This design was run with a modified .lib file in place of the original IHP SG13G2 PDK's. Gate delays, capacitances and power were changed (see the excerpt below), so these are not the results of the original IHP SG13G2. The PDK's .lef, .gds and wire RC files are unchanged.

## src/rtl/mips_instr_encoder.sv

```systemverilog
// -----------------------------------------------------------------------------
// mips_instr_encoder
//   Sequential instruction encoder that feeds the single-cycle MIPS instruction
//   memory. Symbolic instruction fields arrive over a valid/ready handshake.
//   Each one is packed into a 32-bit word and written to the next imem address.
//
//   Flow: IDLE -(transfer)-> ENC -> WR -> IDLE.
//         WR goes to FULL once DEPTH words have been written.
//         An illegal op sets the sticky error flag, skips WR and returns to IDLE.
//
// Parameters
//   ADDR_W   imem word-address width
//   DEPTH    words writable before full (1 <= DEPTH <= 2**ADDR_W)
//
// Ports
//   clk, rst_n       clock; synchronous active-low reset
//   clear            synchronous soft clear of pointer, error and full
//   in_valid         instruction fields valid (handshake input)
//   in_ready         encoder can accept fields (handshake output)
//   op_sel           0 LW,1 SW,2 ADD,3 SUB,4 SLT,5 MUL,6 ADDI,7 BEQ,8 J,
//                    9-15 illegal
//   rs, rt, rd       register fields
//   imm              I-type immediate / branch offset
//   target           J-type word target
//   wr_en            imem write strobe, one cycle per word
//   wr_addr          imem word address
//   wr_data          encoded word; only meaningful while wr_en is high
//   count            words written since reset/clear
//   full             DEPTH words written; no further accepts
//   error            sticky flag: an illegal op_sel was accepted
// -----------------------------------------------------------------------------
module mips_instr_encoder #(
  parameter int ADDR_W = 8,
  parameter int DEPTH  = 256
) (
  input  logic              clk,
  input  logic              rst_n,
  input  logic              clear,
  input  logic              in_valid,
  output logic              in_ready,
  input  logic [3:0]        op_sel,
  input  logic [4:0]        rs,
  input  logic [4:0]        rt,
  input  logic [4:0]        rd,
  input  logic [15:0]       imm,
  input  logic [25:0]       target,
  output logic              wr_en,
  output logic [ADDR_W-1:0] wr_addr,
  output logic [31:0]       wr_data,
  output logic [ADDR_W:0]   count,
  output logic              full,
  output logic              error
);

  typedef enum logic [1:0] {
    S_IDLE,
    S_ENC,
    S_WR,
    S_FULL
  } state_t;

  // Symbolic operation codes carried on op_sel.
  localparam logic [3:0] OP_LW   = 4'd0;
  localparam logic [3:0] OP_SW   = 4'd1;
  localparam logic [3:0] OP_ADD  = 4'd2;
  localparam logic [3:0] OP_SUB  = 4'd3;
  localparam logic [3:0] OP_SLT  = 4'd4;
  localparam logic [3:0] OP_MUL  = 4'd5;
  localparam logic [3:0] OP_ADDI = 4'd6;
  localparam logic [3:0] OP_BEQ  = 4'd7;
  localparam logic [3:0] OP_J    = 4'd8;

  localparam logic [ADDR_W:0] DEPTH_C = (ADDR_W + 1)'(DEPTH);
  localparam logic [ADDR_W:0] ONE_C   = (ADDR_W + 1)'(1);

  state_t      state;
  logic        wr_en_q;
  logic [ADDR_W:0] count_nxt;

  // Fields captured on transfer.
  logic [3:0]  op_q;
  logic [4:0]  rs_q;
  logic [4:0]  rt_q;
  logic [4:0]  rd_q;
  logic [15:0] imm_q;
  logic [25:0] tgt_q;

  logic        enc_legal;
  logic [31:0] enc_word;
  logic        transfer;

  // Reset and clear both gate in_ready. An edge with clear high can
  // therefore never also be a transfer edge.
  assign in_ready  = (state == S_IDLE) && rst_n && !clear;
  assign transfer  = in_valid && in_ready;

  // Clear aborts a pending write in the same cycle it is asserted.
  assign wr_en     = wr_en_q && !clear;
  assign wr_addr   = count[ADDR_W-1:0];
  assign count_nxt = count + ONE_C;

  // NOTE: every output of a combinational block gets a default before the
  // case statement, so no path leaves it unassigned and no latch is inferred.
  always_comb begin
    enc_legal = 1'b1;
    enc_word  = '0;
    unique case (op_q)
      OP_LW:   enc_word = {6'b100011, rs_q, rt_q, imm_q};
      OP_SW:   enc_word = {6'b101011, rs_q, rt_q, imm_q};
      OP_ADDI: enc_word = {6'b001000, rs_q, rt_q, imm_q};
      OP_BEQ:  enc_word = {6'b000100, rs_q, rt_q, imm_q};
      OP_ADD:  enc_word = {6'h00, rs_q, rt_q, rd_q, 5'b0, 6'b100000};
      OP_SUB:  enc_word = {6'h00, rs_q, rt_q, rd_q, 5'b0, 6'b100010};
      OP_SLT:  enc_word = {6'h00, rs_q, rt_q, rd_q, 5'b0, 6'b101010};
      OP_MUL:  enc_word = {6'h00, rs_q, rt_q, rd_q, 5'b0, 6'b011100};
      OP_J:    enc_word = {6'b000010, tgt_q};
      default: enc_legal = 1'b0;
    endcase
  end

  // NOTE: these capture registers are datapath only. Their contents are never
  // observed before a transfer loads them, so they carry no reset.
  always_ff @(posedge clk) begin
    if (transfer) begin
      op_q  <= op_sel;
      rs_q  <= rs;
      rt_q  <= rt;
      rd_q  <= rd;
      imm_q <= imm;
      tgt_q <= target;
    end
  end

  // NOTE: state registers use non-blocking assignments only. Every register
  // then updates from values sampled at the same edge.
  always_ff @(posedge clk) begin
    if (!rst_n) begin
      state   <= S_IDLE;
      wr_en_q <= 1'b0;
      wr_data <= '0;
      count   <= '0;
      full    <= 1'b0;
      error   <= 1'b0;
    end else if (clear) begin
      // wr_data is kept; it only has meaning while wr_en is high.
      state   <= S_IDLE;
      wr_en_q <= 1'b0;
      count   <= '0;
      full    <= 1'b0;
      error   <= 1'b0;
    end else begin
      unique case (state)
        S_IDLE: begin
          if (transfer) state <= S_ENC;
        end
        S_ENC: begin
          if (enc_legal) begin
            wr_data <= enc_word;
            wr_en_q <= 1'b1;
            state   <= S_WR;
          end else begin
            // Illegal op: flag it and drop the instruction without a write.
            error <= 1'b1;
            state <= S_IDLE;
          end
        end
        S_WR: begin
          wr_en_q <= 1'b0;
          count   <= count_nxt;
          if (count_nxt == DEPTH_C) begin
            full  <= 1'b1;
            state <= S_FULL;
          end else begin
            state <= S_IDLE;
          end
        end
        S_FULL: begin
          // Only clear or reset leave FULL; the pointer never wraps.
          state <= S_FULL;
        end
        default: state <= S_IDLE;
      endcase
    end
  end

endmodule

```

## config.mk

```make
export PLATFORM = ihp-sg13g2
export DESIGN_NAME = mips_instr_encoder
export DESIGN_NICKNAME = d
export VERILOG_FILES = /design/src/rtl/mips_instr_encoder.sv
export SDC_FILE = /design/constraint.sdc
export NUM_CORES = 1
export LEC_CHECK = 0
export ABC_AREA = 0
export BUFFER_PORTS_ARGS = -buffer_cell sg13g2_buf_4
export CAP_MARGIN = 30
export CORE_MARGIN = 20
export CORE_UTILIZATION = 55
export DETAILED_ROUTE_END_ITERATION = 10
export LIB_FILES = /design/modified/sg13g2_stdcell_typ_1p20V_25C.lib
export PLACE_DENSITY = 0.83
export SLEW_MARGIN = 20
export SYNTH_ARGS = -nofsm -noshare
export SYNTH_HDL_FRONTEND = slang
export SYNTH_SLANG_ARGS = --single-unit
```

## constraint.sdc

```tcl
create_clock -name clk -period 3.3 [get_ports clk]
set_input_delay 0.495 -clock clk [delete_from_list [all_inputs] [get_ports clk]]
set_output_delay 0.495 -clock clk [all_outputs]
set_load 0.02 [all_outputs]
```

## ihp-sg13g2_excerpts/config.mk

```make
# From ihp-sg13g2/config.mk (excerpt)
# The design's config.mk overrides what is set with ?=.
export DONT_USE_CELLS += \
sg13g2_lgcp_1 \
sg13g2_sighold \
sg13g2_slgcp_1 \
sg13g2_dfrbp_2
export IO_PLACER_V ?= Metal2
export IO_PLACER_H ?= Metal3
export MIN_ROUTING_LAYER    ?= Metal2
export MAX_ROUTING_LAYER    ?= Metal5
```

## ihp-sg13g2_excerpts/tech.lef

```lef
# From ihp-sg13g2/lef/sg13g2_tech.lef (excerpt)
LAYER Metal1
  TYPE ROUTING ;
  DIRECTION HORIZONTAL ;
  PITCH 0.42 ;
  WIDTH 0.16 ;
END Metal1
LAYER Metal2
  TYPE ROUTING ;
  DIRECTION VERTICAL ;
  PITCH 0.48 ;
  WIDTH 0.20 ;
END Metal2
LAYER Metal3
  TYPE ROUTING ;
  DIRECTION HORIZONTAL ;
  PITCH 0.42 ;
  WIDTH 0.20 ;
END Metal3
LAYER Metal4
  TYPE ROUTING ;
  DIRECTION VERTICAL ;
  PITCH 0.48 ;
  WIDTH 0.20 ;
END Metal4
LAYER Metal5
  TYPE ROUTING ;
  DIRECTION HORIZONTAL ;
  PITCH 0.42 ;
  WIDTH 0.20 ;
END Metal5
# From ihp-sg13g2/lef/sg13g2_stdcell.lef (excerpt)
SITE CoreSite
  CLASS CORE ;
  SIZE 0.48 BY 3.78 ;
END CoreSite
```

## ihp-sg13g2_excerpts/setRC.tcl

```tcl
# From ihp-sg13g2/setRC.tcl (excerpt)
# kohm/um and pF/um, for estimates until the routed wires are extracted.
set_layer_rc -layer Metal2 -resistance 2.53519E-03 -capacitance 1.69121E-04
set_layer_rc -layer Metal3 -resistance 1.54329E-03 -capacitance 1.82832E-04
set_layer_rc -layer Metal4 -resistance 6.31424E-04 -capacitance 1.66454E-04
set_layer_rc -layer Metal5 -resistance 6.84051E-04 -capacitance 8.57431E-05
set_wire_rc -signal -resistance 2.07259E-03 -capacitance 1.73072E-04
set_wire_rc -clock -resistance 2.48603E-03 -capacitance 1.44812E-04
```

## ihp-sg13g2_excerpts/modified/cells.lib

```liberty
/* Modified .lib (not the original IHP SG13G2 values) */
/* Excerpt of the modified library that the flow read. Cells: for some kinds of gate, the type with
   the most total area after synthesis of run 1. Some cells of the worst setup path after layout of
   run 1 are included. Some of that path's arcs have their delay table, with only the index points
   near the path's slews and loads. Where several tables fit an arc's edges, the slowest sets its
   delay; tables that set no delay on this path are left out. Further tables are examples, with
   their first few index points only. Everything else is left out. */
/* /design/modified/sg13g2_stdcell_typ_1p20V_25C.lib (modified) */
library (sg13g2_stdcell_typ_1p20V_25C) {
  delay_model : table_lookup;
  capacitive_load_unit (1,pf);
  leakage_power_unit : "1pW";
  time_unit : "1ns";
  voltage_unit : "1V";
  input_threshold_pct_fall : 50;
  input_threshold_pct_rise : 50;
  nom_voltage : 1.2;
  output_threshold_pct_fall : 50;
  output_threshold_pct_rise : 50;
  slew_lower_threshold_pct_fall : 20;
  slew_lower_threshold_pct_rise : 20;
  slew_upper_threshold_pct_fall : 80;
  slew_upper_threshold_pct_rise : 80;
  power_lut_template (POWER_7x7ds1) {
    variable_1 : input_transition_time;
    variable_2 : total_output_net_capacitance;
  }
  lu_table_template (TIMING_DELAY_7x7ds1) {
    variable_1 : input_net_transition;
    variable_2 : total_output_net_capacitance;
  }
  power_lut_template (passive_POWER_7x1ds1) {
    variable_1 : input_transition_time;
  }
  cell (sg13g2_a21oi_1) {
    area : 9.072;
    cell_leakage_power : 111.043;
    pin (Y) {
      direction : "output";
      function : "!((A1*A2)+B1)";
      timing () {
        related_pin : "B1";
        timing_sense : negative_unate;
        timing_type : combinational;
        when : "(A1 * !A2)";
        cell_rise (TIMING_DELAY_7x7ds1) {
          index_1 ("0.0966, 0.174, 0.3294");
          index_2 ("0.001, 0.0234");
          values ( \
            "0.127224, 0.379352", \
            "0.156752, 0.439167", \
            "0.196585, 0.545987" \
          );
        }
      }
      internal_power () {
        related_pin : "B1";
        rise_power (POWER_7x7ds1) {
          index_1 ("0.0186, 0.0966");
          index_2 ("0.001, 0.0234, 0.039");
          values ( \
            "0.0019843, 0.00238021, 0.00234369", \
            "0.00193171, 0.00216001, 0.00220251" \
          );
        }
      }
    }
    pin (A1) {
      direction : "input";
      capacitance : 0.00373726;
    }
    pin (A2) {
      direction : "input";
      capacitance : 0.00378137;
    }
    pin (B1) {
      direction : "input";
      capacitance : 0.00356908;
    }
  }
  cell (sg13g2_and2_1) {
    area : 9.072;
    cell_leakage_power : 154.123;
    pin (X) {
      direction : "output";
      function : "(A*B)";
      timing () {
        related_pin : "A";
        timing_sense : positive_unate;
        timing_type : combinational;
        cell_rise (TIMING_DELAY_7x7ds1) {
          index_1 ("0.0186, 0.0966, 0.174");
          index_2 ("0.001, 0.0234");
          values ( \
            "0.114695, 0.233692", \
            "0.170383, 0.291064", \
            "0.206927, 0.329037" \
          );
        }
      }
    }
    pin (A) {
      direction : "input";
      capacitance : 0.00241543;
    }
    pin (B) {
      direction : "input";
      capacitance : 0.00240931;
    }
  }
  cell (sg13g2_buf_1) {
    area : 7.2576;
    cell_leakage_power : 75.0156;
    pin (X) {
      direction : "output";
      function : "A";
      timing () {
        related_pin : "A";
        timing_sense : positive_unate;
        timing_type : combinational;
        cell_rise (TIMING_DELAY_7x7ds1) {
          index_1 ("0.174, 0.3294, 0.6408");
          index_2 ("0.039, 0.0648");
          values ( \
            "0.272216, 0.363574", \
            "0.312656, 0.403602", \
            "0.370989, 0.461819" \
          );
        }
      }
    }
    pin (A) {
      direction : "input";
      capacitance : 0.00298767;
    }
  }
  cell (sg13g2_dfrbpq_1) {
    area : 48.9888;
    cell_leakage_power : 561.568;
    pin (Q) {
      direction : "output";
      function : "IQ";
      timing () {
        related_pin : "CLK";
        timing_sense : non_unate;
        timing_type : rising_edge;
        cell_fall (TIMING_DELAY_7x7ds1) {
          index_1 ("0.0186, 0.0966, 0.174");
          index_2 ("0.001, 0.0234, 0.039");
          values ( \
            "0.24377, 0.330406, 0.385095", \
            "0.303193, 0.390028, 0.444933", \
            "0.34314, 0.429929, 0.484774" \
          );
        }
      }
    }
    pin (CLK) {
      direction : "input";
      capacitance : 0.00240962;
      internal_power () {
        rise_power (passive_POWER_7x1ds1) {
          index_1 ("0.0186, 0.0966");
          values ( \
            "0.00530246, 0.00511704" \
          );
        }
      }
    }
    pin (D) {
      direction : "input";
      capacitance : 0.00123507;
    }
    pin (RESET_B) {
      direction : "input";
      capacitance : 0.00442539;
    }
    ff (IQ,IQN) {
      clear : "RESET_B'";
      clocked_on : "CLK";
      next_state : "D";
    }
  }
  cell (sg13g2_inv_1) {
    area : 5.4432;
    cell_leakage_power : 67.4134;
    pin (Y) {
      direction : "output";
      function : "!(A)";
      timing () {
        related_pin : "A";
        timing_sense : negative_unate;
        timing_type : combinational;
        cell_rise (TIMING_DELAY_7x7ds1) {
          index_1 ("0.0186, 0.0966, 0.174");
          index_2 ("0.001, 0.0234");
          values ( \
            "0.0203591, 0.0840479", \
            "0.0394351, 0.126105", \
            "0.0489647, 0.15942" \
          );
        }
      }
    }
    pin (A) {
      direction : "input";
      capacitance : 0.00364166;
    }
  }
  cell (sg13g2_mux2_1) {
    area : 18.144;
    cell_leakage_power : 187.218;
    pin (X) {
      direction : "output";
      function : "(!S*A0)+(S*A1)";
      timing () {
        related_pin : "A0";
        timing_sense : positive_unate;
        timing_type : combinational;
        cell_rise (TIMING_DELAY_7x7ds1) {
          index_1 ("0.0186, 0.0966, 0.174");
          index_2 ("0.001, 0.0234, 0.039");
          values ( \
            "0.136862, 0.2592, 0.336098", \
            "0.198384, 0.321299, 0.398364", \
            "0.240249, 0.364711, 0.442024" \
          );
        }
      }
      internal_power () {
        related_pin : "S";
        rise_power (POWER_7x7ds1) {
          index_1 ("0.0186, 0.0966, 0.174");
          index_2 ("0.001, 0.0234");
          values ( \
            "0.00644451, 0.00671473", \
            "0.00637966, 0.00663618", \
            "0.0063575, 0.00656376" \
          );
        }
      }
    }
    pin (A0) {
      direction : "input";
      capacitance : 0.00275274;
    }
    pin (A1) {
      direction : "input";
      capacitance : 0.00285576;
    }
    pin (S) {
      direction : "input";
      capacitance : 0.00499981;
    }
  }
  cell (sg13g2_nand2_1) {
    area : 7.2576;
    cell_leakage_power : 77.9958;
    pin (Y) {
      direction : "output";
      function : "!(A*B)";
      timing () {
        related_pin : "A";
        timing_sense : negative_unate;
        timing_type : combinational;
        cell_rise (TIMING_DELAY_7x7ds1) {
          index_1 ("0.0186, 0.0966, 0.174");
          index_2 ("0.001, 0.0234");
          values ( \
            "0.0356673, 0.136371", \
            "0.0686178, 0.203335", \
            "0.0850615, 0.256394" \
          );
        }
      }
    }
    pin (A) {
      direction : "input";
      capacitance : 0.00357855;
    }
    pin (B) {
      direction : "input";
      capacitance : 0.00369287;
    }
  }
  cell (sg13g2_nor2_1) {
    area : 7.2576;
    cell_leakage_power : 55.5587;
    pin (Y) {
      direction : "output";
      function : "!(A+B)";
    }
    pin (A) {
      direction : "input";
      capacitance : 0.0026758;
    }
    pin (B) {
      direction : "input";
      capacitance : 0.00256877;
    }
  }
  cell (sg13g2_nor2_2) {
    area : 10.8864;
    pin (Y) {
      direction : "output";
      function : "!(A+B)";
      timing () {
        related_pin : "B";
        timing_sense : negative_unate;
        timing_type : combinational;
        cell_rise (TIMING_DELAY_7x7ds1) {
          index_1 ("0.0966, 0.174, 0.3294, 0.6408");
          index_2 ("0.001, 0.0234, 0.039");
          values ( \
            "0.0876943, 0.226511, 0.305872", \
            "0.105648, 0.274742, 0.361123", \
            "0.130547, 0.348495, 0.453368", \
            "0.163238, 0.453084, 0.589771" \
          );
        }
      }
    }
    pin (A) {
      direction : "input";
      capacitance : 0.00510692;
    }
    pin (B) {
      direction : "input";
      capacitance : 0.0049318;
    }
  }
  cell (sg13g2_nor3_2) {
    area : 16.3296;
    pin (Y) {
      direction : "output";
      function : "!(A+B+C)";
      timing () {
        related_pin : "A";
        timing_sense : negative_unate;
        timing_type : combinational;
        cell_rise (TIMING_DELAY_7x7ds1) {
          index_1 ("0.0186, 0.0966, 0.174");
          index_2 ("0.001, 0.0468, 0.078");
          values ( \
            "0.118695, 0.466672, 0.700109", \
            "0.161314, 0.513181, 0.747463", \
            "0.186617, 0.550134, 0.784484" \
          );
        }
      }
    }
    pin (A) {
      direction : "input";
      capacitance : 0.00506853;
    }
    pin (B) {
      direction : "input";
      capacitance : 0.00506158;
    }
    pin (C) {
      direction : "input";
      capacitance : 0.00490323;
    }
  }
  cell (sg13g2_o21ai_1) {
    area : 9.072;
    cell_leakage_power : 138.038;
    pin (Y) {
      direction : "output";
      function : "!((A1+A2)*B1)";
      timing () {
        related_pin : "A2";
        timing_sense : negative_unate;
        timing_type : combinational;
        cell_fall (TIMING_DELAY_7x7ds1) {
          index_1 ("0.174, 0.3294, 0.6408");
          index_2 ("0.001, 0.0234, 0.039");
          values ( \
            "0.132477, 0.347868, 0.46772", \
            "0.158931, 0.429808, 0.564091", \
            "0.186393, 0.553399, 0.718245" \
          );
        }
      }
    }
    pin (A1) {
      direction : "input";
      capacitance : 0.00411329;
    }
    pin (A2) {
      direction : "input";
      capacitance : 0.00407553;
    }
    pin (B1) {
      direction : "input";
      capacitance : 0.00391575;
    }
  }
  cell (sg13g2_or3_1) {
    area : 12.7008;
    cell_leakage_power : 103.635;
    pin (X) {
      direction : "output";
      function : "(A+B+C)";
      timing () {
        related_pin : "A";
        timing_sense : positive_unate;
        timing_type : combinational;
        cell_rise (TIMING_DELAY_7x7ds1) {
          index_1 ("0.0186, 0.0966, 0.174");
          index_2 ("0.001, 0.0234, 0.039");
          values ( \
            "0.105872, 0.216803, 0.288487", \
            "0.172925, 0.284502, 0.356121", \
            "0.218512, 0.33188, 0.403437" \
          );
        }
      }
    }
    pin (A) {
      direction : "input";
      capacitance : 0.0033725;
    }
    pin (B) {
      direction : "input";
      capacitance : 0.00328592;
    }
    pin (C) {
      direction : "input";
      capacitance : 0.003124;
    }
  }
  cell (sg13g2_tiehi) {
    area : 7.2576;
    cell_leakage_power : 47.6142;
    pin (L_HI) {
      direction : "output";
      function : "1";
    }
  }
  cell (sg13g2_xnor2_1) {
    area : 14.5152;
    cell_leakage_power : 146.075;
    pin (Y) {
      direction : "output";
      function : "!(A^B)";
      timing () {
        related_pin : "A";
        timing_sense : non_unate;
        timing_type : combinational;
        cell_rise (TIMING_DELAY_7x7ds1) {
          index_1 ("0.0186, 0.0966");
          index_2 ("0.001, 0.0234, 0.039");
          values ( \
            "0.0745227, 0.255389, 0.378595", \
            "0.112255, 0.299459, 0.423164" \
          );
        }
      }
    }
    pin (A) {
      direction : "input";
      capacitance : 0.00517205;
    }
    pin (B) {
      direction : "input";
      capacitance : 0.00468125;
    }
  }
}
```

The following results are with the modified .lib, not the original.
---- Use of the excerpt's cells after synthesis of run 1 ----
instances and area
  cell type                      count  area (µm²)
  dfrbpq_1                       105    5143.8
  mux2_1                         61     1106.8
  a21oi_1                        34     308.4
  o21ai_1                        24     217.7
  nor2_1                         25     181.4
  buf_1                          20     145.2
  nand2_1                        14     101.6
  xnor2_1                        5      72.6
  inv_1                          8      43.5
  and2_1                         3      27.2
  nor3_2                         1      16.3
  or3_1                          1      12.7
  nor2_2                         1      10.9
  tiehi                          1      7.3
  types not in the excerpt (15)  80     921.3
  all cells                      383    8316.8

---- Cell delays on the worst setup path of the routed design of run 1 ----
Extracted parasitics: loads include the wires, and delays are computed at the effective capacitance, not at the whole load.
start of the path
  path kind ............................... register to register
  clock arrival at the launching flip-flop .. 0.5038 ns
arc by arc
  cell type  pins      edges         wire delay to the input (ns)  slew at the input (ns)  output load (pF)  cell delay (ns)  arrival at the output (ns)
  dfrbpq_1   CLK -> Q  rise -> fall  0.0000                        0.0515                  0.0155            0.3248           0.8286
  nor3_2     A -> Y    fall -> rise  0.0002                        0.0876                  0.0200            0.3024           1.1311
  o21ai_1    A2 -> Y   rise -> fall  0.0003                        0.2761                  0.0136            0.2914           1.4228
  nor2_2     B -> Y    fall -> rise  0.0001                        0.2101                  0.0358            0.3635           1.7864
  buf_1      A -> X    rise -> rise  0.0004                        0.3160                  0.0485            0.3419           2.1287
  buf_1      A -> X    rise -> rise  0.0011                        0.2576                  0.0409            0.3002           2.4300
  o21ai_1    A2 -> Y   rise -> fall  0.0006                        0.2188                  0.0095            0.2274           2.6581
  a21oi_1    B1 -> Y   fall -> rise  0.0001                        0.1554                  0.0046            0.1939           2.8521
at the end point
  data arrival time ....................... 2.8521 ns
  data required time ...................... 3.5614 ns
  setup slack ............................. 0.7092 ns

The following results are with the modified .lib, not the original.
==> qor.csv, run 1 <==
metric;value;unit
vias in the first global route;3590;
syn avg cell area;21.72;um2
worst vdd ir;2.453;mV
I/O pin cnt;118;
Metal4 wire len;141;um
Final setup viols;0;
pins over their fanout limit;1;
maximum clock path buffer count;2;
Clock H-tree levels;4;
worst slew pin tran;0.5410;ns
CTS tree;built;
clock tree sinks;105;
initial antenna violation count;0;
Netlist cell types;29;
die area;0.02656;mm2
non-filler cells in the finished layout;626;
Synth Cell Area;0.008317;mm2
IO Port Bufs;116;
core area;0.01434;mm2
Post-DRT Antenna Nets;0;
Top FF cell, synth;dfrbpq_1;
first-pass GRT wire length;24880;um
relative slew slack;0.7843;
CTS Root Cell;buf_4;
cell leakage power;0.2425;uW
drt first pass iters;4;
GRT overflow;0;
placed cells;602;
wire per inst;25.98;um
Tot Pwr;1947;uW
Via-to-Cell Ratio;5.361;
status;finished with violations;
Die Width;163.0;um
final WL;16270;um
fillcell total;570;
pin count of the biggest net entering global routing;17;
worst skew pair latency;0.51;ns
Max Cap Viol;0;
number of well taps;0;
period utilisation layout;0.7851;
critical path peak fanout;8;
sequential cell area fraction in the yosys report;0.6185;
post-CTS sizing;0;
post-route cell area;0.01110;mm2
WP data arrival;2.85;ns
CTS Buf Count;17;
row count;31;
diodes inserted;0;
DRC viols;0;
via count;3356;
DR WL Metal3;7381;um
fmax;0.3860;GHz
Die Ht;163.0;um
DRT Metal2 WL;8743;um
Hold-fix buffers, CTS;0;
Routability Congestion;0.5325;
GRT Util Overall;0.08501;
Final min period;2.591;ns
NumNets Final;686;
commonest non-fill, non-tap cell in the layout;buf_4;
commonest non-fill, non-tap cells in the layout;buf_4 (117), dfrbpq_1 (105), tiehi (105), mux2_1 (61), buf_1 (40);
Syn. warnings;1;
CP required;3.56;ns
WS Path Type;reg2reg;
clk slew on worst S/H paths;0.05;ns
cell count after synthesis;383;
Max Transition Viols Final;0;
HP Class;in2reg;
Starting DRT DRC Count;211;
post-DP HPWL;13090;um
share of cells above drive strength 1;0.2173;
post-CTS setup buffer count;0;
Worst setup SP type;flop;
final setup TNS;0;ns
Setup crit end kind;flop;
Synth-to-Final Area Change;33.49;%
PD cells;175.3;mW/mm2
Final Hold Viols;0;
violated checks;fanout limit;
#FFs+latches synth;105;
RSZ-0062 raised after global routing;false;
skew final;0.007656;ns
Placement Cell Area;0.01066;mm2
initial core utilization;0.5799;
[stage by stage]
step / utilization / setup slack (ns) / hold slack [ns]
detailed placement: 0.7432 / 0.8420 / 0.4887
global route: 0.7741 / 0.4950 / 0.2431
finish: 0.7741 / 0.7092 / 0.2925
global placement: 0.7432 / 0.8882 / 0.4710
floorplan: - / 1.056 / 0.4985
CTS: 0.7741 / 0.7460 / 0.2723
[per-layer routing]
| metal | track usage | share of wire | vias up |
|---|---|---|---|
| Metal1 | - | - | 1820 |
| Metal2 | 0.2141 | 0.54 | 1498 |
| Metal3 | 0.1351 | 0.45 | 38 |
| Metal4 | 0 | 0.0087 | 0 |
| Metal5 | 0 | 0 | - |
[worst paths after layout]
check / start / endpoint / slack, ns / cells past startpoint
min: imm[2] / imm_q[2] / 0.29 / 2
max reg2reg: op_q[0] / wr_data[13] / 0.71 / 7
max: op_q[0] / wr_data[13] / 0.71 / 7
min reg2reg: error / error / 0.50 / 2
[report_power, final]
| part | internal [uW] | total, uW | switching [uW] |
|---|---|---|---|
| Combinational | 133 | 293 | 160 |
| Clock | 347 | 654 | 307 |
| Sequential | 925 | 1000 | 75.0 |
[critical path: stages, from the launching register on]
cell      delay (ns)
dfrbpq_1        0.32
nor3_2          0.30
o21ai_1         0.29
nor2_2          0.36
buf_1           0.34
buf_1           0.30
o21ai_1         0.23
a21oi_1         0.19
[cells by family (layout without fill, tap and decap cells)]
logic type	Yosys count	in the layout	synth area share
xor gates and xnor gates	9	9	0.01571
DFF	105	105	0.6185
muxes	61	61	0.1331
buffers and inverters	43	182	0.04669
and+or+nand+nor	80	80	0.08268
AOI/OAI and AO/OA	83	83	0.1016
other	2	106	0.001745
[sequential cells by signal (all words and copies together), names as in the netlist]
| name | cells |
|---|---|
| count | 9 |
| error | 1 |
| full | 1 |
| imm_q | 16 |
| op_q | 4 |
| rd_q | 5 |
| rs_q | 5 |
| rt_q | 5 |
| state | 2 |
| tgt_q | 26 |
| wr_data | 30 |
| wr_en_q | 1 |
[Yosys cell counts, types with 8 or more instances]
master    instances  share of area
a21oi_1          34          0.037
a221oi_1         13          0.023
a22oi_1          12          0.016
buf_1            20          0.017
buf_4             9          0.016
dfrbpq_1        105           0.62
inv_1             8         0.0052
mux2_1           61           0.13
nand2_1          14          0.012
nor2_1           25          0.022
nor3_1           15          0.016
o21ai_1          24          0.026
[area by class of cell]
type                    instances  area (um2)  share of cell area
multi-input cells             233        2771              0.2496
tie cells                     106       769.3             0.06929
clock buffers                  24       442.7             0.03988
repair buffers                150        1932              0.1740
inverters                       8       43.55            0.003922
flip-flops and latches        105        5144              0.4633
Power figures use the tool's default switching activity.
==> run 2, diff against run 1 <==
--- a/config.mk
+++ b/config.mk
@@ -5,14 +5,14 @@
 export SDC_FILE = /design/constraint.sdc
 export NUM_CORES = 1
 export LEC_CHECK = 0
-export ABC_AREA = 0
+export ABC_AREA = 1
 export BUFFER_PORTS_ARGS = -buffer_cell sg13g2_buf_4
 export CAP_MARGIN = 30
 export CORE_MARGIN = 20
 export CORE_UTILIZATION = 55
 export DETAILED_ROUTE_END_ITERATION = 10
 export LIB_FILES = /design/modified/sg13g2_stdcell_typ_1p20V_25C.lib
-export PLACE_DENSITY = 0.83
+export PLACE_DENSITY = 0.82
 export SLEW_MARGIN = 20
 export SYNTH_ARGS = -nofsm -noshare
 export SYNTH_HDL_FRONTEND = slang
==> constraint.sdc (replaced) <==
create_clock -name clk -period 2.62 [get_ports clk]
set_input_delay 0.393 -clock clk [delete_from_list [all_inputs] [get_ports clk]]
set_output_delay 0.393 -clock clk [all_outputs]
set_load 0.02 [all_outputs]
The following results are with the modified .lib, not the original.
==> run 2 against run 1 <==
Net effect: the run still ends with fanout limit unresolved; register-to-register slack got worse by 0.38 ns; critical path depth rose by 2; clock skew barely moved; final cell count rose by 18%; setup slack got worse by 0.38 ns; worst hold slack got worse by 0.098 ns; global-route usage fell by 0.50 points; combinational power rose by 9.6%; largest power group unchanged.
==> qor.csv, run 2 <==
metric;value;unit;change
violated checks;fanout limit;;unchanged
post-DP HPWL;13320;um;was 13090 um
GRT Util Overall;0.07997;;was 0.08501
diodes inserted;0;;unchanged
Final Hold Viols;0;;unchanged
register share of total power;0.520;;was 0.514
#FFs+latches synth;105;;unchanged
cell count after synthesis;494;;was 383
Worst setup SP type;flop;;unchanged
commonest non-fill, non-tap cell in the layout;buf_4;;unchanged
RSZ-0062 raised after global routing;false;;unchanged
worst vdd ir;5.396;mV;was 2.453 mV
Synth Cell Area;0.008934;mm2;was 0.008317 mm2
most flop-heavy register;wr_data;;unchanged
Worst setup startpoint;op_q[0];;unchanged
CTS tree;built;;unchanged
first-pass GRT wire length;25520;um;was 24880 um
Hold WS;0.1943;ns;was 0.2925 ns
pin count of the biggest net entering global routing;17;;unchanged
syn avg cell area;18.09;um2;was 21.72 um2
I/O pin cnt;118;;unchanged
skew final;0.007836;ns;was 0.007656 ns
share of cells above drive strength 1;0.2213;;was 0.2173
period utilisation layout;0.8758;;was 0.7851
worst r2r src;op_q[0];;unchanged
commonest cells in the netlist;dfrbpq_1 (105), nand2_1 (94), nor2_1 (55), mux2_1 (50), nand2b_1 (29);;was dfrbpq_1 (105), mux2_1 (61), a21oi_1 (34), nor2_1 (25), o21ai_1 (24)
largest area contributor in the netlist;dfrbpq_1;;unchanged
top cells by area, synth;dfrbpq_1 (58%), mux2_1 (10%), nand2_1 (7.6%);;was dfrbpq_1 (62%), mux2_1 (13%), a21oi_1 (3.7%)
Top FF cell, synth;dfrbpq_1;;unchanged
initial antenna violation count;0;;unchanged
CP peak stage delay;0.38;ns;was 0.36 ns
largest registers;wr_data x30, tgt_q x26, imm_q x16;;unchanged
NumNets Final;801;;was 686
via count;3653;;was 3356
Setup crit end kind;flop;;unchanged
DRC viols;0;;unchanged
Die Width;167.5;um;was 163.0 um
final WL;16200;um;was 16270 um
IO Port Bufs;116;;unchanged
CTS Buf Count;17;;unchanged
clock tree sinks;105;;unchanged
post-CTS sizing;0;;unchanged
clk slew on worst S/H paths;0.05;ns;about the same
fmax;0.4358;GHz;was 0.3860 GHz
WP data arrival;2.57;ns;was 2.85 ns
max reg flops;30;;unchanged
Worst path slowest cell;dfrbpq_1;;was nor2_2
Logic pwr share;0.136;;was 0.150
Routability Congestion;0.5248;;was 0.5325
relative slew slack;0.8587;;was 0.7843
crit path cell chain;nor2_2, nand2_2, nand2_2, nand3_1, buf_1, buf_1, nand2b_1, nand2_1, nor2_1;;was nor3_2, o21ai_1, nor2_2, buf_1, buf_1, o21ai_1, a21oi_1
initial core utilization;0.5631;;was 0.5799
pins over their fanout limit;1;;unchanged
Final setup viols;0;;unchanged
Final min period;2.295;ns;was 2.591 ns
Synth top area share;0.5758;;was 0.6185
switching portion of total power;0.2659;;was 0.2783
Netlist cell types;28;;was 29
Clock H-tree levels;4;;unchanged
final setup TNS;0;ns;unchanged
Max Transition Viols Final;0;;unchanged
status;finished with violations;;unchanged
HP Class;in2reg;;unchanged
GRT overflow;0;;unchanged
critical path peak fanout;8;;unchanged
Sw Pwr;629.3;uW;was 541.8 uW
cell leakage power;0.2906;uW;was 0.2425 uW
worst skew pair latency;0.49;ns;was 0.51 ns
Starting DRT DRC Count;120;;was 211
Hold-fix buffers, CTS;0;;unchanged
Die Ht;167.5;um;was 163.0 um
core area;0.01587;mm2;was 0.01434 mm2
maximum clock path buffer count;2;;unchanged
sequential cell area fraction in the yosys report;0.5758;;was 0.6185
count leader, synth;dfrbpq_1;;unchanged
Via-to-Cell Ratio;4.930;;was 5.361
fillcell total;706;;was 570
PD cells;202.6;mW/mm2;was 175.3 mW/mm2
CP required;2.90;ns;was 3.56 ns
WS Path Type;reg2reg;;unchanged
wire per inst;21.87;um;was 25.98 um
CTS Root Cell;buf_4;;unchanged
Synth-to-Final Area Change;30.79;%;was 33.49%
commonest non-fill, non-tap cells in the layout;buf_4 (117), dfrbpq_1 (105), tiehi (105), nand2_1 (94), nor2_1 (55);;was buf_4 (117), dfrbpq_1 (105), tiehi (105), mux2_1 (61), buf_1 (40)
Clk network pwr share;0.344;;was 0.336
Post-DRT Antenna Nets;0;;unchanged
P_int;1737;uW;was 1405 uW
Syn. warnings;1;;unchanged
row count;33;;was 31
worst slew pin tran;0.3544;ns;was 0.5410 ns
min-delay src;rst_n;;was imm[2]
vias in the first global route;3970;;was 3590
die area;0.02804;mm2;was 0.02656 mm2
number of well taps;0;;unchanged
post-CTS setup buffer count;0;;unchanged
drt first pass iters;4;;unchanged
Max Cap Viol;0;;unchanged
run 2: kinds of logic after synthesis:
kind of cell | share of synthesized area
flops | 0.5758
mux | 0.1015
buf+inv | 0.06337
other cells | 0.001625
xor+xnor | 0.003250
simple gates | 0.2163
compound gates | 0.03814
run 2: critical path: cells and delay by family (launching register included):
family / cells / cell delay, ns
and+or+nand+nor: 7 / 1.20
buffers and inverters: 2 / 0.51
DFF: 1 / 0.38
run 2: path summary, 6_finish.rpt:
kind                                     to  slack (ns)  cells past startpoint
worst max register to register   wr_data[0]        0.33                      9
worst min-delay path            wr_data[26]        0.19                      3
worst max-delay path             wr_data[0]        0.33                      9
worst min register to register     tgt_q[8]        0.50                      2
run 2: final cells by class:
type / count / area [um2] / area share
clock buffers: 24 / 442.7 / 0.03789
flip-flops and latches: 105 / 5144 / 0.4402
repair buffers: 152 / 1958 / 0.1675
multi-input cells: 325 / 3210 / 0.2747
inverters: 29 / 161.5 / 0.01382
tie cells: 106 / 769.3 / 0.06584
run 2: power by group through the flow:
stage / Sequential [uW] / Clock, uW / Combinational, uW
floorplan: 1230 / 0 / 206
global placement: 1240 / 0 / 308
detailed placement: 1250 / 0 / 316
CTS: 1230 / 834 / 319
global route: 1250 / 887 / 359
finish: 1230 / 815 / 321
run 2: routing by layer:
metal,wire length (um),global-route usage
Metal4,240,0.002109
Metal3,7100,0.1271
Metal2,8860,0.1994
Metal5,0,0
run 2: stage by stage:
| stage | area (um2) | power, uW | std cells | utilization | setup slack, ns |
|---|---|---|---|---|---|
| 2_1_floorplan | 9689 | 1433 | 598 | - | 0.6559 |
| 3_3_place_gp | 11240 | 1551 | 717 | 0.7085 | 0.3008 |
| 3_5_place_dp | 11240 | 1566 | 717 | 0.7085 | 0.1702 |
| 4_1_cts | 11680 | 2387 | 741 | 0.7364 | 0.3259 |
| 5_1_grt | 11680 | 2494 | 741 | 0.7364 | 0.09922 |
| 6_report | 11680 | 2367 | 741 | 0.7364 | 0.3254 |
==> run 3, diff against run 2 <==
--- a/config.mk
+++ b/config.mk
@@ -12,6 +12,7 @@
 export CORE_UTILIZATION = 55
 export DETAILED_ROUTE_END_ITERATION = 10
 export LIB_FILES = /design/modified/sg13g2_stdcell_typ_1p20V_25C.lib
+export MAX_ROUTING_LAYER = Metal4
 export PLACE_DENSITY = 0.82
 export SLEW_MARGIN = 20
 export SYNTH_ARGS = -nofsm -noshare
The following results are with the modified .lib, not the original.
==> run 3 against run 2 <==
Net effect: the flow still finishes with violations (fanout limit); global-route usage grew 3.1 points; register-to-register slack hardly changed; critical path depth is the same; maximum frequency hardly changed; flip-flop and latch count unchanged; setup slack got worse by 0.0010 ns; highest routed layer unchanged; sequential power is essentially flat; via count is 0.79% lower; non-clock buffer count unchanged; combinational power about the same.
==> qor.csv, run 3 (synthesized netlist as in run 2, its figures left out) <==
metric;value;unit;change
Max Cap Viol;0;;unchanged
Sw Pwr;628.6;uW;was 629.3 uW
post-CTS sizing;0;;unchanged
Die Ht;167.5;um;unchanged
WS Path Type;reg2reg;;unchanged
clk slew on worst S/H paths;0.05;ns;about the same
post-DP HPWL;13320;um;unchanged
worst vdd ir;5.380;mV;was 5.396 mV
GRT overflow;0;;unchanged
vias in the first global route;3982;;was 3970
skew final;0.007184;ns;was 0.007836 ns
cell leakage power;0.2906;uW;unchanged
commonest non-fill, non-tap cells in the layout;buf_4 (117), dfrbpq_1 (105), tiehi (105), nand2_1 (94), nor2_1 (55);;unchanged
Worst setup SP type;flop;;unchanged
Routability Congestion;0.6504;;was 0.5248
Via-to-Cell Ratio;4.891;;was 4.930
Max Transition Viols Final;0;;unchanged
Final setup viols;0;;unchanged
non-filler cells in the finished layout;741;;unchanged
Final Hold Viols;0;;unchanged
GRT Util Overall;0.1112;;was 0.07997
period utilisation layout;0.8762;;was 0.8758
CTS Root Cell;buf_4;;unchanged
Logic pwr share;0.136;;about the same
placed cells;717;;unchanged
wire per inst;21.85;um;was 21.87 um
clock tree sinks;105;;unchanged
post-route cell area;0.01168;mm2;unchanged
PD cells;202.5;mW/mm2;was 202.6 mW/mm2
die area;0.02804;mm2;unchanged
Synth-to-Final Area Change;30.79;%;unchanged
NumNets Final;801;;unchanged
first-pass GRT wire length;25600;um;was 25520 um
fmax;0.4356;GHz;was 0.4358 GHz
Clk network pwr share;0.344;;about the same
worst slew pin tran;0.3531;ns;was 0.3544 ns
Hold WS;0.1920;ns;was 0.1943 ns
initial core utilization;0.5631;;unchanged
row count;33;;unchanged
Starting DRT DRC Count;129;;was 120
pins over their fanout limit;1;;unchanged
P_int;1737;uW;about the same
diodes inserted;0;;unchanged
core area;0.01587;mm2;unchanged
pin count of the biggest net entering global routing;17;;unchanged
drt first pass iters;4;;unchanged
DRC viols;0;;unchanged
switching portion of total power;0.2657;;was 0.2659
Final min period;2.296;ns;was 2.295 ns
CTS tree;built;;unchanged
post-CTS setup buffer count;0;;unchanged
I/O pin cnt;118;;unchanged
critical path peak fanout;8;;unchanged
largest registers;wr_data x30, tgt_q x26, imm_q x16;;unchanged
final setup TNS;0;ns;unchanged
Tot Pwr;2366;uW;was 2367 uW
WP data arrival;2.57;ns;about the same
Setup crit end kind;flop;;unchanged
CTS Buf Count;17;;unchanged
status;finished with violations;;unchanged
via count;3624;;was 3653
Worst R2R Setup Slack;0.32;ns;was 0.33 ns
Die Width;167.5;um;unchanged
Placement Cell Area;0.01124;mm2;unchanged
violated checks;fanout limit;;unchanged
commonest non-fill, non-tap cell in the layout;buf_4;;unchanged
initial antenna violation count;0;;unchanged
number of well taps;0;;unchanged
most flop-heavy register;wr_data;;unchanged
RSZ-0062 raised after global routing;false;;unchanged
final WL;16190;um;was 16200 um
worst skew pair latency;0.49;ns;about the same
HP Class;in2reg;;unchanged
Post-DRT Antenna Nets;0;;unchanged
IO Port Bufs;116;;unchanged
share of cells above drive strength 1;0.2213;;unchanged
Hold-fix buffers, CTS;0;;unchanged
CP required;2.90;ns;about the same
maximum clock path buffer count;2;;unchanged
max reg flops;30;;unchanged
register share of total power;0.520;;about the same
Clock H-tree levels;4;;unchanged
relative slew slack;0.8592;;was 0.8587
run 3: cell counts in the layout (fill, tap and decap cells not counted):
No cell type changed its count.
run 3: routing by layer:
metal | vias up | track usage | wire (um)
Metal1 | 2038 | - | -
Metal2 | 1543 | 0.1997 | 8863
Metal3 | 43 | 0.1268 | 7090
Metal4 | 0 | 0.002109 | 236
Metal5 | - | - | 0
run 3: layout make-up:
cell class	instances	area (um2)
tie	106	769.3
sequential	105	5144
inverter	29	161.5
clock buffer	24	442.7
multi-input combinational	325	3210
timing repair buffer	152	1958
fill	706	4182
run 3: through the flow:
| step | utilization | setup slack (ns) |
|---|---|---|
| after floorplan | - | 0.6559 |
| after global placement | 0.7085 | 0.3008 |
| after detailed placement | 0.7085 | 0.1702 |
| after CTS | 0.7364 | 0.3259 |
| after global routing | 0.7364 | 0.09919 |
| final | 0.7364 | 0.3244 |
run 3: final timing paths:
check | start | to | cells past startpoint
worst max register to register | op_q[0] | wr_data[0] | 9
worst min register to register | tgt_q[8] | tgt_q[8] | 2
worst min-delay path | rst_n | wr_data[26] | 3
worst max-delay path | op_q[0] | wr_data[0] | 9
run 3: power by group through the flow:
| stage | logic [uW] | registers, uW | clock network (uW) |
|---|---|---|---|
| floorplan | 206 | 1230 | 0 |
| global placement | 308 | 1240 | 0 |
| detailed placement | 316 | 1250 | 0 |
| CTS | 319 | 1230 | 834 |
| global route | 359 | 1250 | 887 |
| finish | 321 | 1230 | 814 |
run 3: worst max-delay path, cell delays in order, from the launching register on:
cell and delay [ns]:
dfrbpq_1 0.38, nor2_2 0.23, nand2_2 0.18, nand2_2 0.09, nand3_1 0.33, buf_1 0.27, buf_1 0.24, nand2b_1 0.15
nand2_1 0.11, nor2_1 0.11
